`src/rtl/fpu_add_pipe_ctrl_if.sv`:
```
// Issue/result handshake bundle for the FP add/sub pipeline controller.
// The master drives operations in and takes results out. The slave is the controller.
interface fpu_add_pipe_ctrl_if #(
    parameter int TAG_W = 4
);
    logic             in_valid;
    logic             in_ready;
    logic [TAG_W-1:0] in_tag;
    logic             out_valid;
    logic             out_ready;
    logic [TAG_W-1:0] out_tag;

    modport master (
        output in_valid, in_tag, out_ready,
        input  in_ready, out_valid, out_tag
    );

    modport slave (
        input  in_valid, in_tag, out_ready,
        output in_ready, out_valid, out_tag
    );
endinterface

```
`src/rtl/fpu_add_pipe_ctrl.sv`:
```
// Valid/ready sequencer for the FP add/sub datapath. It collapses bubbles and applies back-pressure.
// Optional sticky {ovf,unf} exception flags are enabled by defining FPU_EXC_STICKY_EN.
module fpu_add_pipe_ctrl #(
    parameter int STAGES = 4,
    parameter int TAG_W  = 4
) (
    input  logic                         clk,
    input  logic                         rst,
    fpu_add_pipe_ctrl_if.slave           bus,
    input  logic                         flush,
    output logic [STAGES-1:0]            stage_en,
    input  logic                         ovf_in,
    input  logic                         unf_in,
    input  logic                         exc_clr,
    output logic [1:0]                   exc_sticky,
    output logic                         busy,
    output logic [$clog2(STAGES+1)-1:0]  inflight
);
    localparam int CNT_W = $clog2(STAGES + 1);

    logic [STAGES-1:0] v_q;
    logic [TAG_W-1:0]  tag_q [STAGES];
    logic [STAGES-1:0] rdy;
    logic [CNT_W-1:0]  cnt;

    // An empty stage always accepts, so a bubble is absorbed even while the output is stalled.
    always_comb begin
        rdy = '0;
        rdy[STAGES-1] = !v_q[STAGES-1] | bus.out_ready;
        for (int i = STAGES - 2; i >= 0; i--) begin
            rdy[i] = !v_q[i] | rdy[i+1];
        end
    end

    assign bus.in_ready  = rdy[0] & !flush;
    assign stage_en      = rdy;
    assign bus.out_valid = v_q[STAGES-1];
    assign bus.out_tag   = tag_q[STAGES-1];

    // A flush drops every valid bit but leaves the tags untouched.
    always_ff @(posedge clk or posedge rst) begin
        if (rst) begin
            v_q <= '0;
            for (int i = 0; i < STAGES; i++) begin
                tag_q[i] <= '0;
            end
        end else if (flush) begin
            v_q <= '0;
        end else begin
            if (rdy[0]) begin
                v_q[0]   <= bus.in_valid & bus.in_ready;
                tag_q[0] <= bus.in_tag;
            end
            for (int i = 1; i < STAGES; i++) begin
                if (rdy[i]) begin
                    v_q[i]   <= v_q[i-1];
                    tag_q[i] <= tag_q[i-1];
                end
            end
        end
    end

    always_comb begin
        cnt = '0;
        for (int i = 0; i < STAGES; i++) begin
            cnt = cnt + CNT_W'(v_q[i]);
        end
    end

    assign inflight = cnt;
    assign busy     = |v_q;

`ifdef FPU_EXC_STICKY_EN
    logic [1:0] sticky_q;
    logic       fire;

    assign fire = v_q[STAGES-1] & bus.out_ready;

    // If a set and a clear happen together, the set wins. This keeps the new event visible.
    always_ff @(posedge clk or posedge rst) begin
        if (rst) begin
            sticky_q <= 2'b00;
        end else begin
            sticky_q[1] <= (sticky_q[1] & !exc_clr) | (fire & ovf_in);
            sticky_q[0] <= (sticky_q[0] & !exc_clr) | (fire & unf_in);
        end
    end

    assign exc_sticky = sticky_q;
`else
    logic unused_exc;
    assign unused_exc = ^{ovf_in, unf_in, exc_clr};
    assign exc_sticky = 2'b00;
`endif
endmodule

```
`src/flat_wrapper.sv`:
```
// flat-port wrapper written by rule: the top's interface ports become plain ports
module fpu_add_pipe_ctrl_flat 
#(
    parameter int STAGES = 4,
    parameter int TAG_W  = 4
)
  (clk, rst, flush, stage_en, ovf_in, unf_in, exc_clr, exc_sticky, busy, inflight, bus_in_valid, bus_in_tag, bus_out_ready, bus_in_ready, bus_out_valid, bus_out_tag);
  fpu_add_pipe_ctrl_if #(.TAG_W(TAG_W)) bus_i ();
  input  logic clk;
  input  logic rst;
  input  logic flush;
  output logic [STAGES-1:0] stage_en;
  input  logic ovf_in;
  input  logic unf_in;
  input  logic exc_clr;
  output logic [1:0] exc_sticky;
  output logic busy;
  output logic [$clog2(STAGES+1)-1:0] inflight;
  input wire logic [$bits(bus_i.in_valid)-1:0] bus_in_valid;
  input wire logic [$bits(bus_i.in_tag)-1:0] bus_in_tag;
  input wire logic [$bits(bus_i.out_ready)-1:0] bus_out_ready;
  output wire logic [$bits(bus_i.in_ready)-1:0] bus_in_ready;
  output wire logic [$bits(bus_i.out_valid)-1:0] bus_out_valid;
  output wire logic [$bits(bus_i.out_tag)-1:0] bus_out_tag;
  assign bus_i.in_valid = bus_in_valid;
  assign bus_i.in_tag = bus_in_tag;
  assign bus_i.out_ready = bus_out_ready;
  assign bus_in_ready = bus_i.in_ready;
  assign bus_out_valid = bus_i.out_valid;
  assign bus_out_tag = bus_i.out_tag;
  fpu_add_pipe_ctrl #(.STAGES(STAGES), .TAG_W(TAG_W)) u_core (.clk(clk), .rst(rst), .bus(bus_i), .flush(flush), .stage_en(stage_en), .ovf_in(ovf_in), .unf_in(unf_in), .exc_clr(exc_clr), .exc_sticky(exc_sticky), .busy(busy), .inflight(inflight));
endmodule
```
`config.mk`:
```
export PLATFORM = asap7
export DESIGN_NAME = fpu_add_pipe_ctrl_flat
export DESIGN_NICKNAME = d
export VERILOG_FILES = /design/src/rtl/fpu_add_pipe_ctrl_if.sv /design/src/rtl/fpu_add_pipe_ctrl.sv /design/src/flat_wrapper.sv
export SDC_FILE = /design/constraint.sdc
export NUM_CORES = 1
export LEC_CHECK = 0
export ABC_AREA = 1
export BUFFER_PORTS_ARGS = -buffer_cell BUFx2_ASAP7_75t_R
export CAP_MARGIN = 20
export CORE_AREA = 1.2 1.2 7 7.2
export CORNER = BC
export CTS_CLUSTER_SIZE = 8
export DETAILED_ROUTE_END_ITERATION = 10
export DIE_AREA = 0 0 8.2 8.4
export MAX_ROUTING_LAYER = M5
export PLACE_DENSITY_LB_ADDON = 0.3
export SLEW_MARGIN = 0
export SYNTH_ARGS = -nofsm -noshare
export SYNTH_HDL_FRONTEND = slang
export SYNTH_SLANG_ARGS = --single-unit
```
`constraint.sdc`:
```
# times in ps, capacitances in fF
create_clock -name clk -period 143 [get_ports clk]
set_input_delay 21.45 -clock clk [delete_from_list [all_inputs] [get_ports clk]]
set_output_delay 21.45 -clock clk [all_outputs]
set_load 2 [all_outputs]
```
Word level (Yosys, flattened, before mapping)
Cells that the tools add are included.
{ "classes": {"n_addsub": 3, "muxes": 5, "bitwise": 7, "n_reduce_logical": 14} }
{ "ops": {"columns": ["op", "n"], "rows": [
  ["AND reduction 2 bit", 4],
  ["nonzero test 2 bit", 4],
  ["adder 3 x 1 -> 3 bit", 2],
  ["logical NOT 1 bit", 5],
  ["two-way mux 1 bit", 4],
  ["two-way mux 4 bit", 1],
  ["OR 1 bit", 4],
  ["OR reduction 4 bit", 1],
  ["adder 1 x 1 -> 2 bit", 1],
  ["AND 1 bit", 2],
  ["inverter 1 bit", 1]
]} }
{ "totals": {"regBits": 20, "inputBits": 12, "output_inout_bits": 16, "elab_cells": 37} }

Longest topological paths before layout
Gate-level depths: netlist of run 1.
{ "logic_depth": {"word_depth": 9, "depth_mapped": 5, "mapped_depth_nobuf": 5} }

Least setup slack after synthesis of run 1
No wires, ideal clock.
{ "synth_path": {"kind": "reg-to-output", "from": "register u_core.v_q[1]", "to": "output inflight[1]", "arrival_time_ps": 134.1, "required_time_ps": 121.6, "slack_ps": -12.6, "path_stages_with_launch": 4, "path_buffers": 0, "path_cell_list": "DFFASRHQNx1 XNOR2x2 FAx1 XOR2x2"} }
{ "synth_between": {"elab_chain_cells": 3} }
{ "synth_rtl": {"columns": ["item", "line_no", "text"], "rows": [
  ["start, declared", "fpu_add_pipe_ctrl.sv:21", "logic [STAGES-1:0] v_q;"],
  ["start signal, assigned by index", "fpu_add_pipe_ctrl.sv:56", "v_q[i] <= v_q[i-1];"],
  ["adder 1 x 1 -> 2 bit", "fpu_add_pipe_ctrl.sv:66", "cnt = cnt + CNT_W'(v_q[i]);"],
  ["adder 3 x 1 -> 3 bit (2 in a row)", "fpu_add_pipe_ctrl.sv:66", null],
  ["end, declared", "flat_wrapper.sv:18", "output logic [$clog2(STAGES+1)-1:0] inflight;"]
]} }
Every way passes these cells.

Worst setup path in the final report of run 1
{ "layout_path": {"from": "register u_core.v_q[0]", "to": "output inflight[1]"} }
Same word-level chain as after synthesis.

==> results of run 1 <==
kinds of logic (layout without fill, tap and decap cells):
| group | Yosys count | count (layout) |
|---|---|---|
| fa+ha+maj | 1 | 1 |
| simple gates | 42 | 42 |
| xor+xnor | 2 | 2 |
| compound gates | 16 | 16 |
| flops | 20 | 20 |
| other cells | 2 | 22 |
| buf+inv | 32 | 74 |
area by class of cell:
class                      instances  area share, %
clock buffer                       3           1.00
tap                               42           5.62
clock inverter                     1          0.335
tie                               22           4.42
multi-input combinational         61           28.8
sequential                        20           34.8
inverter                          26           6.22
timing repair buffer              44           18.8
report_power, final:
group / internal (W) / switching, W / leakage (nW)
sequential: 0.000180 / 0.0000120 / 2.22
combinational: 0.0000488 / 0.0000646 / 9.94
clock: 0.0000326 / 0.0000696 / 0.179
registers in the layout, indices dropped and copies added (netlist names):
| register | flops |
|---|---|
| u_core.bus.out_tag | 4 |
| u_core.tag_q | 12 |
| u_core.v_q | 4 |
tightest hold or removal path, stage by stage:
cell,delay [ps]
BUFx2,10
BUFx2,12
NAND2x1,7
NAND2x1,6
layer usage:
layer	wire length (µm)	vias up
M7	0	-
M6	0	0
M5	10	0
M4	18	15
M3	127	46
M2	92	525
M1	-	430
metrics by stage:
step           cells  total power (W)  TNS, ps  utilization [%]
2_1_floorplan    135         0.000281     -105                -
3_3_place_gp     199         0.000301    -46.6             60.0
3_5_place_dp     199         0.000302    -53.9             60.0
4_1_cts          218         0.000411     -685             66.8
5_1_grt          219         0.000423     -802             67.1
6_report         219         0.000408     -668             67.1
Yosys cell counts, types with 2 or more instances:
master | count | share of area, %
OA21x2 | 4 | 2.6
INVx1 | 25 | 7.1
BUFx2 | 6 | 2.8
DFFASRHQNx1 | 20 | 49
AO21x1 | 4 | 2.3
AOI21x1 | 2 | 1.5
NAND2x2 | 2 | 1.9
NOR2x1 | 8 | 4.5
NAND2x1 | 28 | 16
OAI21x1 | 6 | 4.5
timing repair:
action | CTS | global route
setup buffers | 10 | 2
pin swaps | 22 | 7
cloned | 0 | 0
hold endpoints to repair | 5 | 0
endpoints found under the setup margin | 18 | 26
hold buffers | 5 | 0
gates resized for setup | 26 | 1
worst min-delay path by stage:
stage                        from               end  slack [ps]  depth (start not counted)
floorplan           bus_in_tag[0]  u_core.tag_q[12]          21                          2
global placement    bus_in_tag[2]  u_core.tag_q[14]          34                          3
detailed placement  bus_in_tag[3]  u_core.tag_q[15]          34                          3
CTS                 bus_in_tag[3]  u_core.tag_q[15]           6                          4
global route        bus_in_tag[3]  u_core.tag_q[15]           7                          4
finish              bus_in_tag[3]  u_core.tag_q[15]           7                          4
==> impl_metrics.py, run 1 <==
metrics = {
    "routing": {
        "viasPerCell": 4.64,
        "dr.pass1.iters": 2,
        "routedWlPerCell_um": 1.14,
        "drt_iter0_markers": 8,
        "drc": 0,
        "drt_wl_total_um": 249,
        "vias": 1016,
        "antenna_left": 0,
    },
    "cells_and_area": {
        "multi_input_area_um2": 6.27,
        "diodes": 0,
        "final_layout_size_suffix_gt1_share_pct": 36.7,
        "synthToLayoutAreaGrowth_pct": 40.5,
        "layout.nets": 191,
        "fill_cells": 179,
        "layout_common_cells": "NAND2x1, BUFx2, INVx1, DFFASRHQNx1, TIEHIx1",
        "regArea_um2": 7.58,
        "finalInstanceArea_um2": 21.8,
        "layout_commonest_cell": "NAND2x1",
    },
    "timing": {
        "fin_ws_ps": -48.1,
        "fin_skew_ps": 2.43,
        "slew_violations": 0,
        "hold_viol": 0,
        "holdWs_ps": 6.78,
        "tightestPinTransition_ps": 121,
        "fmax_mhz": 5230,
        "setup_viol": 26,
        "maxSlewHeadroom_pct": 62.1,
        "fin_crit_ps": 191,
        "finalCritPeriodShare_pct": 134,
        "rsz0062_at_grt": "yes",
    },
    "synthesis": {
        "synth-simple-area-share_pct": 25.4,
        "synth_comb_area_leader": "simple AND/OR/NAND/NOR gates",
        "synth_cells": 115,
        "synth_area_um2": 15.5,
        "synth_compound_area_share_pct": 10.9,
        "synth_area_per_cell_um2": 0.135,
        "ys_ff_latch": 20,
        "async_flop_share_pct": 100,
        "synth.distinct_cells": 20,
        "synth-seq-area-share_pct": 48.9,
        "synthAdderAreaFrac_pct": 1.32,
        "yosysWarningCount": 1,
        "synthXorXnorAreaFrac_pct": 2.07,
        "ys.flop_type": "DFFASRHQNx1",
    },
    "outcome": {
        "violations": "setup timing",
        "outcome": "finished, violations left",
    },
    "global_route": {
        "grt_pass1_wl_um": 413,
        "grt_max_degree": 21,
        "grt_pass1_vias": 1011,
        "grt_overflow": 0,
        "grt_use_m2_pct": 9.85,
        "grt_usage_pct": 6.24,
        "grt_util_m3_pct": 10.0,
        "grt.busiest_layer": "M3",
        "m4_usage_pct": 1.61,
    },
    "placement": {
        "place_hpwl_um": 184,
        "gp_congestion": 0.483,
        "pre_cts_ws_ps": -13.6,
        "placed_area_um2": 19.5,
        "numPortBuffers": 22,
    },
    "floorplan": {
        "die_area_um2": 68.9,
        "core_um2": 32.5,
        "ios": 28,
        "initial_core_util_pct": 47.8,
        "rows": 21,
        "die_w_um": 8.20,
        "die_h_um": 8.40,
    },
    "clocking": {
        "clk_pin_slew_worst_paths_ps": 27,
        "cts_max_level": 1,
        "cts_tree": "built",
        "root_buffer": "BUFx2",
        "cts_sinks": 20,
        "clk_latency_ps": 35,
        "clock_path_buffers": 2,
        "cts_buffers": 3,
    },
    "setup_path": {
        "cp-end-kind": "primary output",
        "start_kind": "register",
        "ff2ff_setup_slack_ps": -27,
        "slowest_delay_ps": 48,
        "worst-path-buf-inv": 1,
        "cp.depth": 4,
        "crit_end": "inflight[1]",
        "crit_family": "XOR/XNOR gates",
        "reg2reg_from": "u_core.v_q[3]",
        "crit_type": "reg2out",
        "reg2reg_depth": 8,
        "cp.arrival_ps": 170,
        "crit_slowest_cell": "DFFASRHQNx1",
        "required_ps": 122,
        "reg2reg_to": "u_core.tag_q[7]",
        "crit_chain": "XNOR2x2 -> FAx1 -> XOR2x2 -> BUFx3",
        "path_max_fanout": 2,
        "startpoint": "u_core.v_q[0]",
    },
    "power_and_ir_drop": {
        "p_leak_nw": 12.3,
        "p_per_area_mw_per_mm2": 18700,
        "peakVddDrop_v": 0.0102,
    },
    "flow_run": {
        "max_cap_viol_count": 0,
    },
    "hold_path": {
        "hp-class": "in2reg",
    },
}
No activity file was read; power rests on OpenSTA's default activity.
==> inputs of run 2 (changes only) <==
--- a/config.mk
+++ b/config.mk
@@ -8,11 +8,11 @@
 export ABC_AREA = 1
 export BUFFER_PORTS_ARGS = -buffer_cell BUFx2_ASAP7_75t_R
 export CAP_MARGIN = 20
-export CORE_AREA = 1.2 1.2 7 7.2
+export CORE_AREA = 1.5 1.5 7.3 7.5
 export CORNER = BC
 export CTS_CLUSTER_SIZE = 8
 export DETAILED_ROUTE_END_ITERATION = 10
-export DIE_AREA = 0 0 8.2 8.4
+export DIE_AREA = 0 0 8.8 9
 export MAX_ROUTING_LAYER = M5
 export PLACE_DENSITY_LB_ADDON = 0.3
 export SLEW_MARGIN = 0
==> run 2 against run 1 <==
The run still ends with setup timing unresolved; maximum frequency is 0.46% lower; highest routed layer unchanged; die area rose by 15%; final area is the same; setup slack got worse by 0.89 ps; critical path type unchanged; cell count unchanged; sequential share of layout area is the same; sequential cell count unchanged.
==> impl_metrics.py, run 2 (synthesis gave the netlist of run 1 again) <==
metrics = {
    "placement": {
        "place_hpwl_um": 188,
        "pre_cts_ws_ps": -8.29,
        "numPortBuffers": 22,
        "gp_congestion": 0.524,
    },
    "cells_and_area": {
        "top_register": "u_core.tag_q",
        "layout_commonest_cell": "NAND2x1",
        "layout_common_cells": "NAND2x1, BUFx2, INVx1, DFFASRHQNx1, TIEHIx1",
        "diodes": 0,
        "synthToLayoutAreaGrowth_pct": 40.5,
        "final_layout_size_suffix_gt1_share_pct": 36.7,
        "largest_reg_flops": 12,
        "final_util_pct": 66.5,
        "layout.nets": 191,
    },
    "floorplan": {
        "die_w_um": 8.80,
        "die_h_um": 9,
        "rows": 21,
        "core_um2": 32.8,
        "die_area_um2": 79.2,
        "initial_core_util_pct": 47.3,
        "ios": 28,
    },
    "setup_path": {
        "path_max_fanout": 2,
        "crit_type": "reg2out",
        "startpoint": "u_core.v_q[0]",
        "reg2reg_from": "u_core.v_q[3]",
        "reg2reg_depth": 8,
        "cp-end-kind": "primary output",
        "crit_end": "inflight[1]",
        "start_kind": "register",
        "ff2ff_setup_slack_ps": -26,
        "required_ps": 122,
        "reg2reg_to": "u_core.tag_q[4]",
        "cp.arrival_ps": 171,
    },
    "clocking": {
        "root_buffer": "BUFx2",
        "clk_latency_ps": 34,
        "cts_buffers": 3,
        "cts_tree": "built",
        "cts_sinks": 20,
        "clk_pin_slew_worst_paths_ps": 27,
        "clock_path_buffers": 2,
        "cts_max_level": 1,
    },
    "routing": {
        "antenna_left": 0,
        "drt_iter0_markers": 11,
        "vias": 1041,
        "wl_m3_um": 130,
        "drt-m2-wl_um": 101,
        "drt_wl_total_um": 262,
        "highest_layer": "M5",
        "wl_m4_um": 18,
        "routedWlPerCell_um": 1.20,
        "dr.pass1.iters": 2,
        "viasPerCell": 4.75,
        "drc": 0,
    },
    "timing": {
        "hold_viol": 0,
        "fin_ws_ps": -48.9,
        "maxSlewHeadroom_pct": 61.5,
        "fin_skew_ps": 2.63,
        "fin_crit_ps": 192,
        "slew_violations": 0,
        "fmax_mhz": 5210,
        "tightestPinTransition_ps": 123,
        "setup_viol": 26,
        "rsz0062_at_grt": "yes",
        "finalCritPeriodShare_pct": 134,
    },
    "power_and_ir_drop": {
        "p_clk_share_pct": 24.7,
        "p_switching_w": 0.000145,
        "total_power_w": 0.000408,
        "p_seq_share_pct": 47.1,
        "p_sw_share_pct": 35.6,
        "p_per_area_mw_per_mm2": 18700,
        "p_leak_nw": 12.3,
        "power_frac_comb_pct": 28.2,
        "power.internal_w": 0.000263,
        "peakVddDrop_v": 0.0105,
    },
    "hold_path": {
        "hp-class": "in2reg",
    },
    "global_route": {
        "grt_max_degree": 21,
        "grt_usage_pct": 5.71,
        "grt_pass1_vias": 999,
        "grt_pass1_wl_um": 444,
        "grt_overflow": 0,
    },
    "flow_run": {
        "max_cap_viol_count": 0,
    },
    "outcome": {
        "violations": "setup timing",
        "outcome": "finished, violations left",
    },
}
==> run 2: cell counts in the layout (fill, tap and decap cells not counted) <==
No cell type changed its count.
==> run 2: critical path: stages (launching register included) <==
cell         delay, ps
DFFASRHQNx1         47
XNOR2x2             29
FAx1                18
XOR2x2              28
BUFx3               13
==> run 2: repair_timing <==
item,CTS,global route
hold buffers,5,0
setup buffers,11,0
endpoints found under the setup margin,19,27
pin swaps,26,2
endpoints found under the hold margin,5,0
resized for setup,25,1
==> run 2: worst min path at each step <==
stage	from	to	slack (ps)	cells past startpoint
floorplan	bus_in_tag[0]	u_core.tag_q[12]	21	2
global placement	bus_in_tag[1]	u_core.tag_q[13]	34	3
detailed placement	bus_in_tag[2]	u_core.tag_q[14]	34	3
CTS	bus_in_tag[2]	u_core.tag_q[14]	6	4
global route	bus_in_tag[0]	u_core.tag_q[12]	5	4
finish	bus_in_tag[2]	u_core.tag_q[14]	7	4
==> run 2: stage by stage <==
| step | cells | setup TNS [ps] | hold WS (ps) | area [µm²] |
|---|---|---|---|---|
| 2_1_floorplan | 135 | -105 | 21.1 | 16.4 |
| 3_3_place_gp | 200 | -37.5 | 33.6 | 19.6 |
| 3_5_place_dp | 200 | -40.4 | 33.9 | 19.6 |
| 4_1_cts | 220 | -663 | 6.46 | 21.9 |
| 5_1_grt | 219 | -743 | 5.04 | 21.8 |
| 6_report | 219 | -638 | 7.10 | 21.8 |
==> run 2: power by group through the flow <==
stage                     sequential [W]  clock, W  combinational, W
after global routing            0.000194  0.000108          0.000121
after CTS                       0.000193  0.000103          0.000115
after global placement          0.000197         0          0.000105
after floorplan                 0.000198         0         0.0000824
after detailed placement        0.000198         0          0.000105
final                           0.000192  0.000101          0.000115
==> run 2: area by class of cell <==
class                           count  area (µm²)
Clock buffer                        3       0.219
Clock inverter                      1      0.0729
Fill cell                         164        11.0
Inverter                           26        1.36
Multi-Input combinational cell     61        6.27
Sequential cell                    20        7.58
Tap cell                           42        1.22
Tie cell                           22       0.962
Timing Repair Buffer               44        4.10
==> run 2: routing by layer <==
metal	up-vias	global-route usage (%)
M1	430	-
M4	18	1.45
M2	536	9.42
M6	0	-
M5	0	1.64
M3	57	8.82
M7	-	-
==> inputs of run 3 (changes only) <==
--- a/config.mk
+++ b/config.mk
@@ -8,13 +8,14 @@
 export ABC_AREA = 1
 export BUFFER_PORTS_ARGS = -buffer_cell BUFx2_ASAP7_75t_R
 export CAP_MARGIN = 20
-export CORE_AREA = 1.5 1.5 7.3 7.5
+export CORE_AREA = 1.5 1.5 6.9 7.1
 export CORNER = BC
+export CTS_CLUSTER_DIAMETER = 15
 export CTS_CLUSTER_SIZE = 8
 export DETAILED_ROUTE_END_ITERATION = 10
-export DIE_AREA = 0 0 8.8 9
+export DIE_AREA = 0 0 8.4 8.6
 export MAX_ROUTING_LAYER = M5
-export PLACE_DENSITY_LB_ADDON = 0.3
+export PLACE_DENSITY = 0.87
 export SLEW_MARGIN = 0
 export SYNTH_ARGS = -nofsm -noshare
 export SYNTH_HDL_FRONTEND = slang
==> constraint.sdc (replaced) <==
# times in ps, capacitances in fF
create_clock -name clk -period 250 [get_ports clk]
set_input_delay 37.5 -clock clk [delete_from_list [all_inputs] [get_ports clk]]
set_output_delay 37.5 -clock clk [all_outputs]
set_load 2 [all_outputs]
==> run 3 against run 2 <==
The flow now finishes without violations; combinational power fell by 51%; total power fell by 42%; sequential cell count did not move; non-clock buffer count down 22; utilization is 0.33 points lower; first-iteration DRC count is 100% higher.
==> impl_metrics.py, run 3 (synthesis gave the netlist of run 1 again) <==
metrics = {
    "outcome": {
        "outcome": "complete, no violations",
    },
    "power_and_ir_drop": {
        "total_power_w": 0.000237,
        "power.internal_w": 0.000160,
        "p_clk_share_pct": 29.5,
        "p_sw_share_pct": 32.7,
        "p_seq_share_pct": 46.9,
        "peakVddDrop_v": 0.00662,
        "p_per_area_mw_per_mm2": 12400,
        "power_frac_comb_pct": 23.6,
        "p_switching_w": 0.0000775,
        "p_leak_nw": 8.55,
    },
    "global_route": {
        "grt_max_degree": 21,
        "grt_use_m2_pct": 8.36,
        "grt.busiest_layer": "M2",
        "grt_pass1_vias": 917,
        "grt_overflow": 0,
        "grt_pass1_wl_um": 387,
        "grt_util_m3_pct": 8.23,
        "m4_usage_pct": 1.46,
        "grt_usage_pct": 5.41,
    },
    "setup_path": {
        "path_max_fanout": 5,
        "reg2reg_from": "u_core.v_q[2]",
        "crit_type": "reg2out",
        "required_ps": 213,
        "slowest_delay_ps": 60,
        "reg2reg_depth": 4,
        "reg2reg_to": "u_core.tag_q[12]",
        "ff2ff_setup_slack_ps": 89,
        "cp-end-kind": "primary output",
        "crit_slowest_cell": "DFFASRHQNx1",
        "worst-path-buf-inv": 1,
        "start_kind": "register",
        "crit_family": "XOR/XNOR gates",
        "cp.arrival_ps": 191,
        "crit_chain": "XNOR2x2 -> FAx1 -> XOR2x2 -> BUFx2",
    },
    "cells_and_area": {
        "layout_commonest_cell": "NAND2x1",
        "diodes": 0,
        "fill_cells": 154,
        "layout_common_cells": "NAND2x1, INVx1, BUFx2",
        "layout.nets": 169,
        "final_layout_size_suffix_gt1_share_pct": 23.2,
        "synthToLayoutAreaGrowth_pct": 23.2,
        "largest_reg_flops": 12,
        "top_register": "u_core.tag_q",
    },
    "hold_path": {
        "hold_end": "u_core.tag_q[13]",
        "holdPathStages": 3,
        "hp-class": "in2reg",
        "min_from": "bus_in_tag[1]",
    },
    "floorplan": {
        "ios": 28,
        "die_w_um": 8.40,
        "rows": 20,
        "initial_core_util_pct": 53.7,
        "die_h_um": 8.60,
        "core_um2": 28.9,
        "die_area_um2": 72.2,
    },
    "routing": {
        "routedWlPerCell_um": 1.18,
        "drt_wl_total_um": 231,
        "viasPerCell": 4.68,
        "antenna_left": 0,
        "dr.pass1.iters": 4,
        "vias": 913,
        "drc": 0,
        "drt_iter0_markers": 22,
    },
    "clocking": {
        "clk_pin_slew_worst_paths_ps": 24,
        "cts_tree": "built",
        "cts_sinks": 20,
        "clock_path_buffers": 2,
        "clk_latency_ps": 34,
        "cts_buffers": 3,
        "ctsHoldBuffers": 0,
        "root_buffer": "BUFx2",
        "ctsResizeCount": 0,
        "cts_setup_buffers": 0,
        "cts_max_level": 1,
    },
    "timing": {
        "setup_viol": 0,
        "fin_crit_ps": 229,
        "tightestPinTransition_ps": 121,
        "slew_violations": 0,
        "fmax_mhz": 4380,
        "finalSetupTns_ps": 0,
        "finalCritPeriodShare_pct": 91.4,
        "rsz0062_at_grt": "no",
        "holdWs_ps": 14.8,
        "fin_skew_ps": 2.55,
        "maxSlewHeadroom_pct": 62.2,
        "hold_viol": 0,
    },
    "placement": {
        "place_hpwl_um": 191,
        "gp_congestion": 0.524,
        "numPortBuffers": 22,
    },
    "flow_run": {
        "max_cap_viol_count": 0,
    },
}
## run 3: changes by cell type in the layout (fill, tap and decap cells not counted)
cell,delta
BUFx8,+1
BUFx3,-16
NOR2x2,-2
BUFx6f,-9
BUFx2,+3
INVx3,-2
INVx4,-1
INVx1,+5
INVx2,-3
NOR2x1,+2
## run 3: through the flow
step	instances	cell area (µm²)	setup slack [ps]	utilization (%)
global placement	191	18.7	64.0	64.8
CTS	195	19.1	20.5	66.2
floorplan	135	16.4	78.4	-
finish	195	19.1	21.5	66.2
detailed placement	191	18.7	61.1	64.8
global route	195	19.1	15.9	66.2
## run 3: worst max path at each step
stage          depth (start not counted)          start     endpoint
6_report                               4  u_core.v_q[1]  inflight[1]
5_1_grt                                4  u_core.v_q[1]  inflight[1]
4_1_cts                                4  u_core.v_q[1]  inflight[1]
3_5_place_dp                           4  u_core.v_q[1]  inflight[1]
3_3_place_gp                           4  u_core.v_q[1]  inflight[1]
2_1_floorplan                          3  u_core.v_q[1]  inflight[1]
## run 3: power groups by stage
stage / Combinational [W] / Sequential [W] / Clock [W]
2_1_floorplan: 0.0000472 / 0.000113 / 0
3_3_place_gp: 0.0000554 / 0.000114 / 0
3_5_place_dp: 0.0000562 / 0.000114 / 0
4_1_cts: 0.0000565 / 0.000111 / 0.0000715
5_1_grt: 0.0000592 / 0.000112 / 0.0000749
6_report: 0.0000560 / 0.000111 / 0.0000699
## run 3: per-layer routing
layer / vias up / wire length, µm
M1: 386 / -
M2: 451 / 79
M3: 53 / 115
M4: 23 / 18
M5: 0 / 18
M6: 0 / 0
M7: - / 0
## run 3: worst reg2reg max path, delay by kind of cell, from the launching register on
family          cells  stage delay (ps)
flops               1               70
simple gates        3               52
compound gates      1               27
## run 3: final cells by class
type,count,area [µm²],share of cell area (%)
sequential,20,7.58,39.7
multi-input combinational,61,6.15,32.2
timing repair buffer,22,1.60,8.40
inverter,26,1.24,6.49
tap,40,1.17,6.11
tie,22,0.962,5.04
clock buffer,4,0.394,2.06
